**src/rtl/clock_divider_multi.sv**
```systemverilog
// Multi-channel programmable clock divider: N_CH independent counters, each
// producing a 50% square wave or a one-cycle strobe at its terminal count.

module clock_divider_multi_ch #(
    parameter int WIDTH       = 24,
    parameter int DEFAULT_DIV = 1250000
) (
    input  logic             clk_in,
    input  logic             reset,
    input  logic             en,
    input  logic             wr_hit,
    input  logic [WIDTH-1:0] wr_div,
    input  logic             wr_mode,
    output logic             clk_out,
    output logic             tick
);
    typedef struct packed {
        logic [WIDTH-1:0] div;
        logic             mode;   // 0 = square, 1 = pulse
    } cfg_t;

    cfg_t             cfg_q;
    logic [WIDTH-1:0] cnt_q;
    logic             term;

    assign term = (cnt_q == cfg_q.div);

    // Priority: reset, then write, then disable, then counting. A write that
    // lands on a terminal count therefore suppresses that toggle/tick.
    always_ff @(posedge clk_in) begin
        if (reset) begin
            cfg_q.div  <= WIDTH'(DEFAULT_DIV);
            cfg_q.mode <= 1'b0;
            cnt_q      <= '0;
            clk_out    <= 1'b0;
            tick       <= 1'b0;
        end else if (wr_hit) begin
            cfg_q.div  <= wr_div;
            cfg_q.mode <= wr_mode;
            cnt_q      <= '0;
            clk_out    <= 1'b0;
            tick       <= 1'b0;
        end else if (!en) begin
            cnt_q   <= '0;
            clk_out <= 1'b0;
            tick    <= 1'b0;
        end else if (term) begin
            cnt_q   <= '0;
            tick    <= 1'b1;
            clk_out <= cfg_q.mode ? 1'b1 : ~clk_out;
        end else begin
            cnt_q <= cnt_q + WIDTH'(1);
            tick  <= 1'b0;
            if (cfg_q.mode)
                clk_out <= 1'b0;
        end
    end
endmodule

module clock_divider_multi #(
    parameter  int N_CH        = 4,
    parameter  int WIDTH       = 24,
    parameter  int DEFAULT_DIV = 1250000,
    localparam int CH_W        = (N_CH > 1) ? $clog2(N_CH) : 1
) (
    input  logic             clk_in,
    input  logic             reset,
    input  logic [N_CH-1:0]  en,
    input  logic             wr_en,
    input  logic [CH_W-1:0]  wr_ch,
    input  logic [WIDTH-1:0] wr_div,
    input  logic             wr_mode,
    output logic [N_CH-1:0]  clk_out,
    output logic [N_CH-1:0]  tick
);
    logic [N_CH-1:0] wr_hit;

    // Exact-match decode: out-of-range channel numbers select nothing.
    always_comb begin
        wr_hit = '0;
        for (int i = 0; i < N_CH; i++)
            wr_hit[i] = wr_en && (wr_ch == CH_W'(i));
    end

    for (genvar i = 0; i < N_CH; i++) begin : g_ch
        clock_divider_multi_ch #(
            .WIDTH       (WIDTH),
            .DEFAULT_DIV (DEFAULT_DIV)
        ) u_ch (
            .clk_in  (clk_in),
            .reset   (reset),
            .en      (en[i]),
            .wr_hit  (wr_hit[i]),
            .wr_div  (wr_div),
            .wr_mode (wr_mode),
            .clk_out (clk_out[i]),
            .tick    (tick[i])
        );
    end
endmodule
```
**config.mk**
```make
export PLATFORM = asap7
export DESIGN_NAME = clock_divider_multi
export DESIGN_NICKNAME = d
export VERILOG_FILES = /design/src/rtl/clock_divider_multi.sv
export SDC_FILE = /design/constraint.sdc
export NUM_CORES = 1
export LEC_CHECK = 0
export ABC_CLOCK_PERIOD_IN_PS = 700
export BUFFER_PORTS_ARGS = -buffer_cell BUFx2_ASAP7_75t_R
export CAP_MARGIN = 20
export CELL_PAD_IN_SITES_DETAIL_PLACEMENT = 1
export CELL_PAD_IN_SITES_GLOBAL_PLACEMENT = 1
export CORE_UTILIZATION = 40
export CORNER = BC
export CTS_BUF_LIST = BUFx8_ASAP7_75t_R
export DETAILED_ROUTE_END_ITERATION = 6
export MAX_ROUTING_LAYER = M5
export PLACE_DENSITY = 0.63
export SLEW_MARGIN = 0
export SYNTH_ARGS = -nofsm -noshare
export SYNTH_HDL_FRONTEND = slang
export SYNTH_SLANG_ARGS = --single-unit
```
**constraint.sdc**
```tcl
# times in ps, capacitances in fF
create_clock -name clk_in -period 700 [get_ports clk_in]
set_input_delay 105 -clock clk_in [delete_from_list [all_inputs] [get_ports clk_in]]
set_output_delay 105 -clock clk_in [all_outputs]
set_load 2 [all_outputs]
```
**asap7_excerpts/config.mk**
```make
# Excerpt of asap7/config.mk
# The design's config.mk overrides what is set with ?=.
export DONT_USE_CELLS          = *x1p*_ASAP7* *xp*_ASAP7*
export DONT_USE_CELLS          += SDF* ICG*
export MIN_ROUTING_LAYER       ?= M2
export MIN_CLK_ROUTING_LAYER   ?= M4
export MAX_ROUTING_LAYER       ?= M7
```
**asap7_excerpts/tech.lef**
```lef
# Excerpt of asap7/lef/asap7_tech_1x_201209.lef
LAYER M1
  TYPE ROUTING ;
  DIRECTION VERTICAL ;
  PITCH 0.036 ;
  WIDTH 0.018 ;
END M1
LAYER M2
  TYPE ROUTING ;
  DIRECTION HORIZONTAL ;
  WIDTH 0.018 ;
  PITCH 0.045 0.036 ;
END M2
LAYER M3
  TYPE ROUTING ;
  DIRECTION VERTICAL ;
  PITCH 0.036 ;
  WIDTH 0.018 ;
END M3
LAYER M4
  TYPE ROUTING ;
  DIRECTION HORIZONTAL ;
  PITCH 0.048 ;
  WIDTH 0.024 ;
END M4
LAYER M5
  TYPE ROUTING ;
  DIRECTION VERTICAL ;
  PITCH 0.048 ;
  WIDTH 0.024 ;
END M5
LAYER M6
  TYPE ROUTING ;
  DIRECTION HORIZONTAL ;
  PITCH 0.064 ;
  WIDTH 0.032 ;
END M6
LAYER M7
  TYPE ROUTING ;
  DIRECTION VERTICAL ;
  PITCH 0.064 ;
  WIDTH 0.032 ;
  TYPE ROUTING ;
  DIRECTION VERTICAL ;
END M7
# Excerpt of asap7/lef/asap7sc7p5t_28_R_1x_220121a.lef
SITE asap7sc7p5t
  CLASS CORE ;
  SIZE 0.054 BY 0.270 ;
END asap7sc7p5t
```
**asap7_excerpts/setRC.tcl**
```tcl
# Excerpt of asap7/setRC.tcl
# Resistance in kohm and capacitance in fF, per um of wire. Final timing uses extracted values instead.
set_layer_rc -layer M2 -resistance 4.62311E-02 -capacitance 1.84542E-01
set_layer_rc -layer M3 -resistance 3.63251E-02 -capacitance 1.53955E-01
set_layer_rc -layer M4 -resistance 2.03083E-02 -capacitance 1.89434E-01
set_layer_rc -layer M5 -resistance 1.93005E-02 -capacitance 1.71593E-01
set_layer_rc -layer M6 -resistance 1.18619E-02 -capacitance 1.76146E-01
set_layer_rc -layer M7 -resistance 1.25311E-02 -capacitance 1.47030E-01
set_wire_rc -signal -resistance 3.23151E-02 -capacitance 1.73323E-01
set_wire_rc -clock -resistance 5.13971E-02 -capacitance 1.44549E-01
```
**asap7_excerpts/cells.lib**
```liberty
/* An excerpt, not the whole library; the values are those that the flow read. It holds, for a
   selection of cell families, the type with the most instances after synthesis of run 1. Some cells
   of the worst setup path after synthesis of run 1 are included. Delay tables are given for some
   arcs of that path. All files have the units and conditions of the first. Other cells, attributes
   and tables are omitted. */
/* asap7/lib/NLDM/asap7sc7p5t_SIMPLE_RVT_FF_nldm_211120.lib.gz */
library (asap7sc7p5t_SIMPLE_RVT_FF_nldm_250407) {
  delay_model : table_lookup;
  capacitive_load_unit (1,ff);
  leakage_power_unit : "1pW";
  time_unit : "1ps";
  voltage_unit : "1V";
  input_threshold_pct_fall : 50;
  input_threshold_pct_rise : 50;
  nom_temperature : 0;
  nom_voltage : 0.77;
  output_threshold_pct_fall : 50;
  output_threshold_pct_rise : 50;
  slew_lower_threshold_pct_fall : 10;
  slew_lower_threshold_pct_rise : 10;
  slew_upper_threshold_pct_fall : 90;
  slew_upper_threshold_pct_rise : 90;
  operating_conditions (FF_0.77_0) {
    process : 1;
    temperature : 0;
    voltage : 0.77;
  }
  lu_table_template (delay_template_7x7) {
    variable_1 : input_net_transition;
    variable_2 : total_output_net_capacitance;
  }
  cell (AND3x1_ASAP7_75t_R) {
    area : 0.08748;
    pin (Y) {
      direction : output;
      function : "(A * B * C)";
      max_capacitance : 46.08;
      timing () {
        related_pin : "C";
        timing_sense : positive_unate;
        timing_type : combinational;
        cell_rise (delay_template_7x7) {
          index_1 ("5, 10, 20, 40, 80, 160, 320");
          index_2 ("0.72, 1.44, 2.88, 5.76, 11.52, 23.04, 46.08");
          values ( \
            "17.1344, 19.7394, 24.1915, 32.1907, 47.435, 77.6336, 137.918", \
            "17.804, 20.4043, 24.8589, 32.8505, 48.1122, 78.3154, 138.603", \
            "19.0026, 21.6116, 26.0782, 34.0846, 49.3432, 79.5548, 139.834", \
            "20.7297, 23.4116, 27.9541, 36.0842, 51.4143, 81.6178, 141.896", \
            "23.4045, 26.1564, 30.7353, 38.9204, 54.353, 84.6764, 144.965", \
            "27.0181, 29.9648, 34.7576, 43.1155, 58.604, 88.9535, 149.403", \
            "31.4445, 34.7351, 39.9432, 48.6956, 64.5387, 95.1238, 155.654" \
          );
        }
      }
    }
    pin (A) {
      direction : input;
      capacitance : 0.653322;
    }
    pin (B) {
      direction : input;
      capacitance : 0.612447;
    }
    pin (C) {
      direction : input;
      capacitance : 0.645417;
    }
  }
  cell (NAND2x1_ASAP7_75t_R) {
    area : 0.08748;
    cell_leakage_power : 73.0228;
    leakage_power () {
      value : 73.0228;
    }
    pin (Y) {
      direction : output;
      function : "(!A) + (!B)";
      max_capacitance : 46.08;
      timing () {
        related_pin : "A";
        timing_sense : negative_unate;
        timing_type : combinational;
        cell_rise (delay_template_7x7) {
          index_1 ("5, 10, 20, 40, 80, 160, 320");
          index_2 ("0.72, 1.44, 2.88, 5.76, 11.52, 23.04, 46.08");
          values ( \
            "7.75494, 9.7572, 13.6493, 21.2951, 36.4812, 66.7706, 127.311", \
            "9.39398, 11.4082, 15.3268, 23.0008, 38.2052, 68.507, 129.047", \
            "12.2943, 14.6909, 18.764, 26.4519, 41.6977, 72.0438, 132.584", \
            "16.4925, 19.5726, 24.8797, 33.49, 48.736, 79.0879, 139.679", \
            "22.6271, 26.6672, 33.6571, 44.9163, 62.784, 93.2773, 153.858", \
            "31.9254, 37.2873, 46.4897, 61.2265, 84.8613, 121.191, 182.38", \
            "47.13, 54.009, 65.6682, 85.2453, 116.418, 164.373, 238.201" \
          );
        }
      }
    }
    pin (A) {
      direction : input;
      capacitance : 1.07898;
    }
    pin (B) {
      direction : input;
      capacitance : 1.08055;
    }
  }
  cell (XOR2x2_ASAP7_75t_R) {
    area : 0.16038;
    cell_leakage_power : 157.72;
    leakage_power () {
      value : 157.72;
    }
    pin (Y) {
      direction : output;
      function : "(A * !B) + (!A * B)";
      max_capacitance : 92.16;
    }
    pin (A) {
      direction : input;
      capacitance : 0.995826;
    }
    pin (B) {
      direction : input;
      capacitance : 1.08174;
    }
  }
}
/* asap7/lib/NLDM/asap7sc7p5t_SEQ_RVT_FF_nldm_220123.lib */
library (asap7sc7p5t_SEQ_RVT_FF_nldm_220123) {
  cell (DFFHQNx1_ASAP7_75t_R) {
    area : 0.2916;
    leakage_power () {
      value : 150.698;
    }
    pin (QN) {
      direction : output;
      function : "IQN";
      max_capacitance : 46.08;
    }
    pin (CLK) {
      direction : input;
      capacitance : 0.52201;
    }
    pin (D) {
      direction : input;
      capacitance : 0.62135;
    }
    ff (IQN,IQNN) {
      clocked_on : "CLK";
      next_state : "!D";
    }
  }
}
```
[Word level (Yosys, flattened, before mapping)]
Cells that the tools add are included.
Storage, ports and cells
  flip-flop bits (word level): 204
  output and inout bits: 8
  word-level logic and storage cells: 72
Operators by class
  add/subtract/negate cells: 4
  equality and inequality tests: 7
  multiplexer cells: 16
  bitwise logic cells: 8
  reduce and logical (&&, ||, !) cells: 17
Operators with widths (number)
  $add A24 B1 Y24 const B: 4
  $eq A24 B24 Y1: 4
  $mux W1: 16
  $reduce_or A4 Y1: 4
  $reduce_or A3 Y1: 4
  $not A1 Y1: 8
  $reduce_bool A2 Y1: 4
  $eq A2 B2 Y1 const B: 2
  $logic_and A1 B1 Y1: 4
  $eq A2 B1 Y1 const B: 1
  $logic_not A2 Y1: 1

[Logic depth before layout (Yosys ltp)]
Gate-level depths: netlist of run 1.
  word-level depth: 3
  gate-level depth with buffers: 7
  mapped depth without buffers: 5

[Cells and area by module]
From an unflattened synthesis of run 1, not the netlist that was laid out.
Second synthesis, totals
  cells, all modules: 962
  area, all modules: 137.694 µm²
Modules (own cells, without submodules)
  clock_divider_multi_ch at g_ch[0].u_ch ...: instances 3, cells an instance 241, area each 34.496 µm², seq. area each 14.872 µm²
  clock_divider_multi_ch at g_ch[3].u_ch: instances 1, cells an instance 233, area each 33.694 µm², seq. area each 14.872 µm²
  clock_divider_multi: instances 1, cells an instance 6, area each 0.510 µm², seq. area each 0.000 µm²

[Worst setup path after synthesis of run 1]
Ideal clock, no wire load.
  path kind: input to register
  from: input wr_en
  to: register g_ch[2].u_ch.cnt_q[20]
  library setup time: 15.3 ps
  arrival: 250.0 ps
  required time: 684.7 ps
  slack: 434.7 ps
  cell stages on the path: 7
  cell sequence: NAND2x1 OR2x2 BUFx2 AND3x1 OA21x2 BUFx2 AND3x1
On the way
  cells in the longest elaborated chain, start to end: 2
Ends and longest elaborated chain
  from (decl): line 69  | input logic wr_en,
  $logic_and A1 B1 Y1: line 82  | wr_hit[i] = wr_en && (wr_ch == CH_W'(i));
  $reduce_or A4 Y1 (no source line)
  to (signal assigned): line 52  | cnt_q <= cnt_q + WIDTH'(1);
  to (decl): line 23  | logic [WIDTH-1:0] cnt_q;
No other way between the ends.
A chain may end at the register's enable or synchronous reset.

[Worst setup path in the final report of run 1]
  from: input reset
  to: register g_ch[3].u_ch.cnt_q[19]
On the way
  cells in the longest elaborated chain, start to end: 1
Ends and longest elaborated chain
  from (decl): line 67  | input logic reset,
  $reduce_or A4 Y1 (no source line)
  to (signal assigned): line 52
  to (decl): line 23
No other way between the ends.

[Cells and area after synthesis of run 1, for the excerpt's cell types]
Instances and area
  DFFHQNx1: number 204, area 59.486 µm²
  NAND2x1: number 151, area 13.209 µm²
  XOR2x2: number 110, area 17.642 µm²
  AND3x1: number 67, area 5.861 µm²
  types not in the excerpt (28): number 418, area 40.387 µm²
  all cells: number 950, area 136.585 µm²

[Cell delays on the worst setup path before layout of run 1]
Ideal clock, no wire load.
Launch
  path kind: input to register
  arrival at the input port: 105.0 ps
Arc by arc
  NAND2x1: arc A->Y, edges fall->rise, input transition 0.0 ps, load capacitance 5.64 fF, arc delay 19.3 ps
  OR2x2: arc B->Y, edges rise->rise, input transition 38.5 ps, load capacitance 0.58 fF, arc delay 20.0 ps
  BUFx2: arc A->Y, edges rise->rise, input transition 6.4 ps, load capacitance 5.11 fF, arc delay 18.8 ps
  AND3x1: arc C->Y, edges rise->rise, input transition 18.1 ps, load capacitance 1.85 fF, arc delay 22.6 ps
  OA21x2: arc B->Y, edges rise->rise, input transition 16.2 ps, load capacitance 3.35 fF, arc delay 21.5 ps
  BUFx2: arc A->Y, edges rise->rise, input transition 14.4 ps, load capacitance 6.52 fF, arc delay 23.0 ps
  AND3x1: arc A->Y, edges rise->rise, input transition 22.3 ps, load capacitance 0.62 fF, arc delay 19.9 ps
At the end point
  arrival: 250.0 ps
  required time: 684.7 ps
  slack: 434.7 ps

==> results of run 1 <==
-- through the flow --
step	total power, mW	cells	cell area, sq um	util (%)
after floorplan	0.5321	950	136.6	-
after global placement	0.5455	1072	139.5	41.26
after detailed placement	0.5454	1072	139.5	41.26
after CTS	0.8984	1111	145.3	42.99
after global routing	0.9145	1111	145.3	42.99
final	0.8913	1111	145.3	42.99
-- cells in the final DEF (no fill, tap or decap), types with 2 or more instances in the layout --
cell	n
AND3x1	67
OR3x1	43
OR5x1	17
INVx1	26
BUFx3	3
DFFHQNx1	204
OR4x1	41
OA211x2	76
OR2x2	43
BUFx8	31
AND3x2	2
OR4x2	2
OA21x2	6
NOR2x1	3
AND2x4	2
AO221x1	2
OAI21x1	23
NAND3x1	2
AO21x1	33
OR2x4	2
OR3x4	3
OAI22x1	3
BUFx2	41
AND2x2	29
XOR2x2	110
NAND2x1	151
AOI211x1	2
-- cell families (layout without fill, tap and decap cells) --
family | Yosys count | after routing | share of synthesized area (%)
and+or+nand+nor | 409 | 409 | 27.46
DFF | 204 | 204 | 43.55
AOI/OAI and AO/OA | 147 | 147 | 12.06
xor gates and xnor gates | 111 | 111 | 13.03
buffers and inverters | 79 | 104 | 3.896
-- final timing paths --
kind	from	slack (ps)	cells past startpoint	endpoint
hold / removal	g_ch[0].u_ch.cfg_q[8]	48	2	g_ch[0].u_ch.cfg_q[8]
hold reg to reg	g_ch[0].u_ch.cfg_q[8]	48	2	g_ch[0].u_ch.cfg_q[8]
setup / recovery	reset	370	7	g_ch[3].u_ch.cnt_q[19]
setup reg to reg	g_ch[3].u_ch.cnt_q[0]	448	5	g_ch[3].u_ch.cnt_q[18]
-- metal layers --
| metal | GRT usage (%) | wire length, um | up-vias |
|---|---|---|---|
| M1 | - | - | 3297 |
| M6 | - | 0 | 0 |
| M2 | 19.87 | 1250 | 4576 |
| M5 | 1.530 | 66 | 0 |
| M7 | - | 0 | - |
| M3 | 15.27 | 1271 | 199 |
| M4 | 1.214 | 103 | 64 |
-- power groups by stage --
stage                     Clock (mW)  Combinational, mW  Sequential [mW]
after detailed placement           0             0.0668            0.479
final                          0.360             0.0668            0.465
after global placement             0             0.0667            0.479
after floorplan                    0             0.0555            0.477
after global routing           0.379             0.0700            0.465
after CTS                      0.366             0.0671            0.465
-- state kept, by name, indices dropped and copies added (netlist names) --
name,cells
g_ch.u_ch.cnt_q,96
g_ch.u_ch.cfg_q,100
g_ch.u_ch.tick,4
g_ch.u_ch.clk_out,4
-- cell type report --
class / count / area [sq um]
Sequential cell: 204 / 59.49
Timing Repair Buffer: 45 / 3.397
Inverter: 20 / 0.8748
Clock buffer: 31 / 5.424
Fill cell: 1977 / 192.7
Tap cell: 136 / 3.966
Clock inverter: 8 / 0.4228
Multi-Input combinational cell: 667 / 71.78
-- worst max-delay path, cell delays in order --
cell     delay, ps
BUFx2           36
INVx1           72
BUFx6f          34
NAND3x1         13
INVx1           15
OA31x2          48
AND3x2          32
==> results.sh, run 1 <==
export IMPL_status="finished, final reports clean"
export IMPL_synth_top_area_share_pct=43.55
export IMPL_port_buffers=41
export IMPL_n_antenna_cell=0
export IMPL_die_area_sq_um=419.3
export IMPL_synthCells=950
export IMPL_cts_resized=0
export IMPL_ant_nets=0
export IMPL_synth_cell_types=32
export IMPL_die_x_um=20.48
export IMPL_slew_violations=0
export IMPL_synth_top_area_cell="DFFHQNx1"
export IMPL_nets=997
export IMPL_synth_top_flop_cell="DFFHQNx1"
export IMPL_grt_use_total_pct=10.13
export IMPL_combinationalPowerShare_pct=7.5
export IMPL_yosysMostFrequentCell="DFFHQNx1"
export IMPL_synth_ff_latch_count=204
export IMPL_ys_warn_count=1
export IMPL_setup_worst_path_end_class="register"
export IMPL_synth_nets=984
export IMPL_relSlewSlack_pct=52.69
export IMPL_leakage_nw=93.31
export IMPL_viasPerCell=7.323
export IMPL_drive_above_1_share_pct=36.51
export IMPL_start_kind="primary input"
export IMPL_dr_pass1_iters=3
export IMPL_worstPathMaxFanout=47
export IMPL_hpwl_um=1899
export IMPL_powerDensity_nw_per_um2=6132
export IMPL_die_y_um=20.48
export IMPL_vias=8136
export IMPL_worstHoldPathType="reg2reg"
export IMPL_fmax_mhz=3032
export IMPL_skew_ps=3.366
export IMPL_cts_buffers=25
export IMPL_wl_um=2691
export IMPL_ys_top_cells_by_count="204 x DFFHQNx1, 151 x NAND2x1, 110 x XOR2x2"
export IMPL_cts_htree_levels=1
export IMPL_worst_pin_slew_ps=151.4
export IMPL_start_util_pct=40.40
export IMPL_yosysSeqAreaShare_pct=43.55
export IMPL_grt_pass1_vias=7595
export IMPL_drv_cap=0
export IMPL_critical_path_class="in2reg"
export IMPL_worst_slack_ps=370.1
export IMPL_hold_viol_final=0
export IMPL_cts_sinks=204
export IMPL_grt_pass1_wl_um=4114
export IMPL_power_frac_seq_pct=52.2
export IMPL_clkPwrFrac_pct=40.3
export IMPL_yosys_top_cells_area="DFFHQNx1 44%, XOR2x2 13%, NAND2x1 9.7%, OA211x2 6.5%, AND3x1 4.3%"
export IMPL_async_reset_ff_share_pct=0
export IMPL_crit_required_ps=752
export IMPL_rsz0062_at_grt="no"
export IMPL_clkTransAtPathRegs_ps=12
export IMPL_avgSynthCellArea_sq_um=0.1438
export IMPL_syn_area_sq_um=136.6
export IMPL_clkLatencyLatePin_ps=62
export IMPL_ioPinCount=42
export IMPL_tns_ps=0
export IMPL_place_ws_ps=305.3
export IMPL_drtIter0Drc=163
export IMPL_peakVddDrop_uv=2058
export IMPL_postCtsHoldBufs=0
export IMPL_place_gp_congestion=0.5707
export IMPL_whs_ps=48.06
export IMPL_drc=0
export IMPL_num_rows=68
export IMPL_switching_power_mw=0.1984
export IMPL_p_int_mw=0.6928
export IMPL_root_buffer="BUFx8"
export IMPL_postCtsSetupRepairBufs=0
export IMPL_fp_coreArea_sq_um=338.1
export IMPL_grt_max_degree=52
export IMPL_finalSetupViolations=0
export IMPL_clock_tree_buffer_depth=3
export IMPL_area_growth_pct=6.416
export IMPL_switching_share_pct=22.26
export IMPL_arrival_ps=381
export IMPL_min_period_ps=329.9
export IMPL_fin_crit_sh_pct=47.12
export IMPL_tritoncts="done"
export IMPL_overflow=0
export IMPL_routedWlPerCell_um=2.422
Power figures use the tool's default switching activity.
==> run 2, diff against run 1 <==
--- a/config.mk
+++ b/config.mk
@@ -5,7 +5,8 @@
 export SDC_FILE = /design/constraint.sdc
 export NUM_CORES = 1
 export LEC_CHECK = 0
-export ABC_CLOCK_PERIOD_IN_PS = 700
+export ABC_AREA = 1
+export ABC_CLOCK_PERIOD_IN_PS = 280
 export BUFFER_PORTS_ARGS = -buffer_cell BUFx2_ASAP7_75t_R
 export CAP_MARGIN = 20
 export CELL_PAD_IN_SITES_DETAIL_PLACEMENT = 1
@@ -15,7 +16,7 @@
 export CTS_BUF_LIST = BUFx8_ASAP7_75t_R
 export DETAILED_ROUTE_END_ITERATION = 6
 export MAX_ROUTING_LAYER = M5
-export PLACE_DENSITY = 0.63
+export PLACE_DENSITY = 0.66
 export SLEW_MARGIN = 0
 export SYNTH_ARGS = -nofsm -noshare
 export SYNTH_HDL_FRONTEND = slang
==> constraint.sdc (replaced) <==
# times in ps, capacitances in fF
create_clock -name clk_in -period 280 [get_ports clk_in]
set_input_delay 42 -clock clk_in [delete_from_list [all_inputs] [get_ports clk_in]]
set_output_delay 42 -clock clk_in [all_outputs]
set_load 2 [all_outputs]
==> run 2 against run 1 <==
Compared with the run above: flip-flop and latch count stayed put; sequential power rose to 2.5 times the previous value; highest routed layer unchanged; final cell count grew 38%; critical path depth up 1; via count grew 23%.
==> results.sh, run 2 <==
export IMPL_finalSetupViolations=0
export IMPL_grt_use_total_pct=9.691
export IMPL_overflow=0
export IMPL_area_growth_pct=4.258
export IMPL_dr_pass1_iters=3
export IMPL_wl_um=3361
export IMPL_yosysSeqAreaShare_pct=32.47
export IMPL_synth_top_area_share_pct=32.47
export IMPL_seq_area_sq_um=59.49
export IMPL_fillers=2702
export IMPL_relSlewSlack_pct=47.71
export IMPL_powerDensity_nw_per_um2=12960
export IMPL_max_flop_register="g_ch.u_ch.cfg_q"
export IMPL_cts_htree_levels=1
export IMPL_ys_warn_count=1
export IMPL_n_antenna_cell=0
export IMPL_num_rows=78
export IMPL_cts_buffers=27
export IMPL_synth_nets=1377
export IMPL_postCtsSetupRepairBufs=0
export IMPL_drive_above_1_share_pct=32.51
export IMPL_tritoncts="done"
export IMPL_mostFrequentLayoutCells="204 x DFFHQNx1, 156 x NOR2x1, 143 x AO21x1"
export IMPL_fmax_mhz=4538
export IMPL_clkLatencyLatePin_ps=64
export IMPL_synth_top_area_cell="DFFHQNx1"
export IMPL_peakVddDrop_uv=3999
export IMPL_synth_top_flop_cell="DFFHQNx1"
export IMPL_skew_ps=4.418
export IMPL_vias=10030
export IMPL_worstPathMaxFanout=24
export IMPL_setup_worst_path_end_class="register"
export IMPL_stdcell_area_sq_um=191.0
export IMPL_avgSynthCellArea_sq_um=0.1364
export IMPL_grt_pass1_wl_um=5256
export IMPL_rsz0062_at_grt="no"
export IMPL_synthCells=1343
export IMPL_largest_reg_flops=100
export IMPL_hpwl_um=2481
export IMPL_slew_violations=0
export IMPL_slowest_delay_ps=58
export IMPL_placed_area_sq_um=184.0
export IMPL_fp_coreArea_sq_um=449.2
export IMPL_syn_area_sq_um=183.2
export IMPL_fin_cells=1534
export IMPL_synth_cell_types=31
export IMPL_cpMostUsedCell="NOR2x1"
export IMPL_final_common_cell="DFFHQNx1"
export IMPL_largestRegisters="g_ch.u_ch.cfg_q x100, g_ch.u_ch.cnt_q x96"
export IMPL_worst_pin_slew_ps=167.3
export IMPL_nets=1392
export IMPL_synth_ff_latch_count=204
export IMPL_status="finished, final reports clean"
export IMPL_clkTransAtPathRegs_ps=12
export IMPL_critical_path_class="reg2reg"
export IMPL_crit_required_ps=331
export IMPL_ant_nets=0
export IMPL_routedWlPerCell_um=2.191
export IMPL_grt_max_degree=97
export IMPL_drc=0
export IMPL_port_buffers=41
export IMPL_tns_ps=0
export IMPL_drtIter0Drc=126
export IMPL_die_x_um=23.40
export IMPL_fin_crit_sh_pct=78.69
export IMPL_ioPinCount=42
export IMPL_place_gp_congestion=0.5664
export IMPL_cts_sinks=204
export IMPL_start_util_pct=40.79
export IMPL_critPathSlowestCell="DFFHQNx1"
export IMPL_root_buffer="BUFx8"
export IMPL_hold_viol_final=0
export IMPL_yosys_top_cells_area="DFFHQNx1 32%, XOR2x2 11%, NOR2x2 7.5%, NOR2x1 7.4%, AO21x1 6.8%"
export IMPL_viasPerCell=6.538
export IMPL_yosysMostFrequentCell="DFFHQNx1"
export IMPL_drv_cap=0
export IMPL_grt_pass1_vias=9914
export IMPL_p_total_mw=2.476
export IMPL_ys_top_cells_by_count="204 x DFFHQNx1, 156 x NOR2x1, 143 x AO21x1"
export IMPL_path_cells="XNOR2x1 > NAND2x1 > NOR2x1 > NAND2x1 > NOR2x1 > AO21x1 > BUFx6f > NOR2x1"
export IMPL_die_y_um=23.40
export IMPL_leakage_nw=116.5
export IMPL_min_period_ps=220.3
export IMPL_clock_tree_buffer_depth=3
export IMPL_multi_input_area_sq_um=108.7
export IMPL_worstHoldPathType="in2reg"
export IMPL_die_area_sq_um=547.6
export IMPL_placed_cells=1484
export IMPL_fin_util_pct=42.52
export IMPL_arrival_ps=271
export IMPL_start_kind="register"
export IMPL_async_reset_ff_share_pct=0
## run 2: kinds of logic (layout without fill, tap and decap cells)
kind of cell	after synthesis	in the layout	share of synthesized area (%)
compound gates	237	237	12.75
flops	204	204	32.47
simple gates	458	458	26.30
buf+inv	215	250	8.189
xor+xnor	229	229	20.29
## run 2: cell type report
type                    count  share of cell area [%]
clock inverters            13                  0.3359
inverters                 140                   3.297
well taps                 156                   2.381
repair buffers             61                   2.626
flip-flops and latches    204                   31.14
multi-input cells         924                   56.92
clock buffers              36                   3.297
## run 2: worst max-delay path, delay by kind of cell (launching register included)
| kind | cells | cell delay (ps) |
|---|---|---|
| AND/OR/NAND/NOR | 5 | 60 |
| flip-flops | 1 | 58 |
| buffers and inverters | 1 | 28 |
| XOR/XNOR | 1 | 24 |
| AO/OA/AOI/OAI | 1 | 21 |
## run 2: routing by layer
layer / vias to the layer above / GRT usage [%] / wire (um)
M1: 4127 / - / -
M2: 5604 / 17.52 / 1466
M3: 233 / 15.77 / 1680
M4: 66 / 1.321 / 131
M5: 0 / 1.340 / 82
M6: 0 / - / 0
M7: - / - / 0
## run 2: final timing paths
path	from	depth (start not counted)	end	slack, ps
worst max-delay path	g_ch[0].u_ch.cnt_q[4]	8	g_ch[0].u_ch.cnt_q[23]	60
worst min-delay path	en[1]	4	g_ch[1].u_ch.clk_out	4
worst max register to register	g_ch[0].u_ch.cnt_q[4]	8	g_ch[0].u_ch.cnt_q[23]	60
worst min register to register	g_ch[2].u_ch.cfg_q[24]	1	g_ch[2].u_ch.cfg_q[24]	38
## run 2: power by group
group / switching [mW] / internal, mW
logic: 0.145 / 0.141
registers: 0.0386 / 1.14
clock network: 0.423 / 0.588
## run 2: through the flow
| step | worst slack [ps] | hold slack, ps |
|---|---|---|
| floorplan | 77.74 | 36.35 |
| global placement | 65.51 | 37.28 |
| detailed placement | 64.08 | 37.72 |
| CTS | 65.44 | 1.335 |
| global route | 46.35 | 1.391 |
| finish | 59.66 | 4.486 |
## run 2: repair_timing
action,in CTS,in global routing
resized for setup,0,0
hold endpoints to repair,3,0
hold buffers,1,0
==> run 3, diff against run 2 <==
--- a/config.mk
+++ b/config.mk
@@ -6,7 +6,7 @@
 export NUM_CORES = 1
 export LEC_CHECK = 0
 export ABC_AREA = 1
-export ABC_CLOCK_PERIOD_IN_PS = 280
+export ABC_CLOCK_PERIOD_IN_PS = 200
 export BUFFER_PORTS_ARGS = -buffer_cell BUFx2_ASAP7_75t_R
 export CAP_MARGIN = 20
 export CELL_PAD_IN_SITES_DETAIL_PLACEMENT = 1
==> constraint.sdc (replaced) <==
# times in ps, capacitances in fF
create_clock -name clk_in -period 200 [get_ports clk_in]
set_input_delay 30 -clock clk_in [delete_from_list [all_inputs] [get_ports clk_in]]
set_output_delay 30 -clock clk_in [all_outputs]
set_load 2 [all_outputs]
==> run 3 against run 2 <==
Compared with the run above: clock skew decreased by 0.27 ps; setup slack got worse by 55 ps; total power increased by 41%; via count increased by 8.2%; non-clock buffer count increased by 177; utilization increased by 3.6 points; register-to-register slack got worse by 55 ps; clock-buffer cell count decreased by 1; worst hold slack got worse by 0.75 ps; fmax increased by 13%; sequential share of layout area decreased by 2.3 points; largest power group unchanged.
==> results.sh, run 3 (synthesis results as in run 2) <==
export IMPL_min_path_cells=3
export IMPL_tns_ps=0
export IMPL_ioPinCount=42
export IMPL_die_y_um=23.40
export IMPL_drv_cap=0
export IMPL_max_flop_register="g_ch.u_ch.cfg_q"
export IMPL_peakVddDrop_uv=4805
export IMPL_status="finished, final reports clean"
export IMPL_r2r_start="g_ch[3].u_ch.cnt_q[4]"
export IMPL_combinationalPowerShare_pct=13.3
export IMPL_nets=1569
export IMPL_grt_pass1_wl_um=5682
export IMPL_tritoncts="done"
export IMPL_overflow=0
export IMPL_min_period_ps=194.9
export IMPL_worstHoldPathType="in2reg"
export IMPL_hpwl_um=2670
export IMPL_dr_pass1_iters=4
export IMPL_min_from="wr_div[9]"
export IMPL_path_cells="XNOR2x1 > NAND2x1 > NOR2x1 > NAND2x2 > NOR2x2 > AO21x1 > BUFx6f > NOR2x2"
export IMPL_clock_tree_buffer_depth=3
export IMPL_area_growth_pct=13.00
export IMPL_power_frac_seq_pct=46.9
export IMPL_die_area_sq_um=547.6
export IMPL_hold_viol_final=0
export IMPL_worstPathMaxFanout=12
export IMPL_leakage_nw=142.0
export IMPL_cts_buffers=27
export IMPL_grt_use_total_pct=10.51
export IMPL_die_x_um=23.40
export IMPL_mostFrequentLayoutCells="182 x DFFHQNx1, 169 x BUFx3, 156 x NOR2x1"
export IMPL_slowest_delay_ps=54
export IMPL_start_kind="register"
export IMPL_ant_nets=0
export IMPL_grt_max_degree=97
export IMPL_skew_ps=4.148
export IMPL_clkPwrFrac_pct=39.8
export IMPL_num_rows=78
export IMPL_min_to="g_ch[1].u_ch.cfg_q[10]"
export IMPL_largest_reg_flops=100
export IMPL_r2r_setup_slack_ps=5
export IMPL_fin_crit_sh_pct=97.43
export IMPL_wl_um=3633
export IMPL_placed_area_sq_um=197.7
export IMPL_fmax_mhz=5132
export IMPL_drtIter0Drc=150
export IMPL_final_common_cell="DFFHQNx1"
export IMPL_switching_power_mw=0.8597
export IMPL_switching_share_pct=24.60
export IMPL_grt_pass1_vias=10880
export IMPL_stdcell_area_sq_um=207.0
export IMPL_r2r_end="g_ch[3].u_ch.cnt_q[12]"
export IMPL_setup_worst_path_end_class="register"
export IMPL_routedWlPerCell_um=2.125
export IMPL_cpMostUsedCell="NOR2x2"
export IMPL_start_util_pct=40.79
export IMPL_wl_m3_um=1830
export IMPL_root_buffer="BUFx8"
export IMPL_slew_violations=0
export IMPL_cts_htree_levels=1
export IMPL_relSlewSlack_pct=14.62
export IMPL_wl_m2_um=1581
export IMPL_drc=0
export IMPL_worst_pin_slew_ps=273.2
export IMPL_powerDensity_nw_per_um2=16880
export IMPL_finalSetupViolations=0
export IMPL_cts_sinks=204
export IMPL_critical_path_class="reg2reg"
export IMPL_viasPerCell=6.349
export IMPL_crit_required_ps=254
export IMPL_drive_above_1_share_pct=41.51
export IMPL_rsz0062_at_grt="no"
export IMPL_arrival_ps=249
export IMPL_vias=10860
export IMPL_p_int_mw=2.635
export IMPL_clkLatencyLatePin_ps=63
export IMPL_clkTransAtPathRegs_ps=12
export IMPL_m4_length_um=147
export IMPL_port_buffers=41
export IMPL_n_antenna_cell=0
export IMPL_critPathSlowestCell="DFFHQNx2"
export IMPL_largestRegisters="g_ch.u_ch.cfg_q x100, g_ch.u_ch.cnt_q x96"
export IMPL_reg2reg_depth=8
export IMPL_fillers=2870
export IMPL_fp_coreArea_sq_um=449.2
export IMPL_place_gp_congestion=0.6030
==> run 3: cell count changes in the layout (fill, tap and decap cells not counted), sizes merged <==
cell,previous run,this run
BUF,97,273
==> run 3: how the worst max path moves through the flow <==
stage	startpoint	endpoint	slack [ps]	cells after the start
CTS	g_ch[3].u_ch.cnt_q[0]	g_ch[3].u_ch.cnt_q[3]	2	8
global route	g_ch[1].u_ch.cnt_q[7]	g_ch[1].u_ch.cnt_q[4]	0.003	8
global placement	g_ch[1].u_ch.cnt_q[0]	g_ch[1].u_ch.cnt_q[14]	4	8
detailed placement	g_ch[3].u_ch.cnt_q[4]	g_ch[3].u_ch.cnt_q[23]	0.9	8
floorplan	g_ch[3].u_ch.cnt_q[0]	g_ch[3].u_ch.cnt_q[23]	0.3	8
finish	g_ch[3].u_ch.cnt_q[4]	g_ch[3].u_ch.cnt_q[12]	5	8
==> run 3: layout make-up <==
class / count / area (sq um) / area share, %
timing repair buffer: 238 / 20.89 / 10.09
clock inverter: 13 / 0.6269 / 0.3028
tap: 156 / 4.549 / 2.197
inverter: 140 / 6.299 / 3.042
multi-input combinational: 924 / 108.7 / 52.52
clock buffer: 35 / 6.124 / 2.958
sequential: 204 / 59.81 / 28.89
==> run 3: power by group through the flow <==
| stage | registers (mW) | clock network (mW) | logic [mW] |
|---|---|---|---|
| 4_1_cts | 1.64 | 1.41 | 0.459 |
| 3_3_place_gp | 1.68 | 0 | 0.448 |
| 2_1_floorplan | 1.69 | 0 | 0.361 |
| 6_report | 1.64 | 1.39 | 0.465 |
| 5_1_grt | 1.64 | 1.46 | 0.484 |
| 3_5_place_dp | 1.69 | 0 | 0.451 |
==> run 3: worst max-delay path, delay by kind of cell, from the launching register on <==
family,cells,cell delay [ps]
DFF,1,54
and+or+nand+nor,5,53
buffers and inverters,1,23
xor gates and xnor gates,1,22
AOI/OAI and AO/OA,1,22
==> run 3: routing by layer <==
| layer | global-route usage [%] | part of all wire [%] |
|---|---|---|
| M7 | - | 0 |
| M6 | - | 0 |
| M5 | 1.477 | 2.0 |
| M4 | 1.146 | 4.0 |
| M3 | 17.26 | 50 |
| M2 | 19.05 | 44 |
==> run 3: per-stage QoR <==
step / hold slack, ps / cells / worst slack, ps / util, % / total power [mW]
2_1_floorplan: 35.57 / 1343 / 0.2674 / - / 2.053
3_3_place_gp: 37.19 / 1636 / 3.744 / 44.00 / 2.133
3_5_place_dp: 37.80 / 1636 / 0.9158 / 44.00 / 2.137
4_1_cts: 0.06060 / 1698 / 2.309 / 45.73 / 3.510
5_1_grt: 0.5664 / 1710 / 0.003220 / 46.09 / 3.587
6_report: 3.737 / 1710 / 5.136 / 46.09 / 3.494
==> run 3: timing repair <==
action                                  CTS  global route
hold buffers                             14             0
setup buffers                             0            12
endpoints found under the hold margin    28             0
endpoints found under the setup margin    0            52
gates resized for setup                   0            22
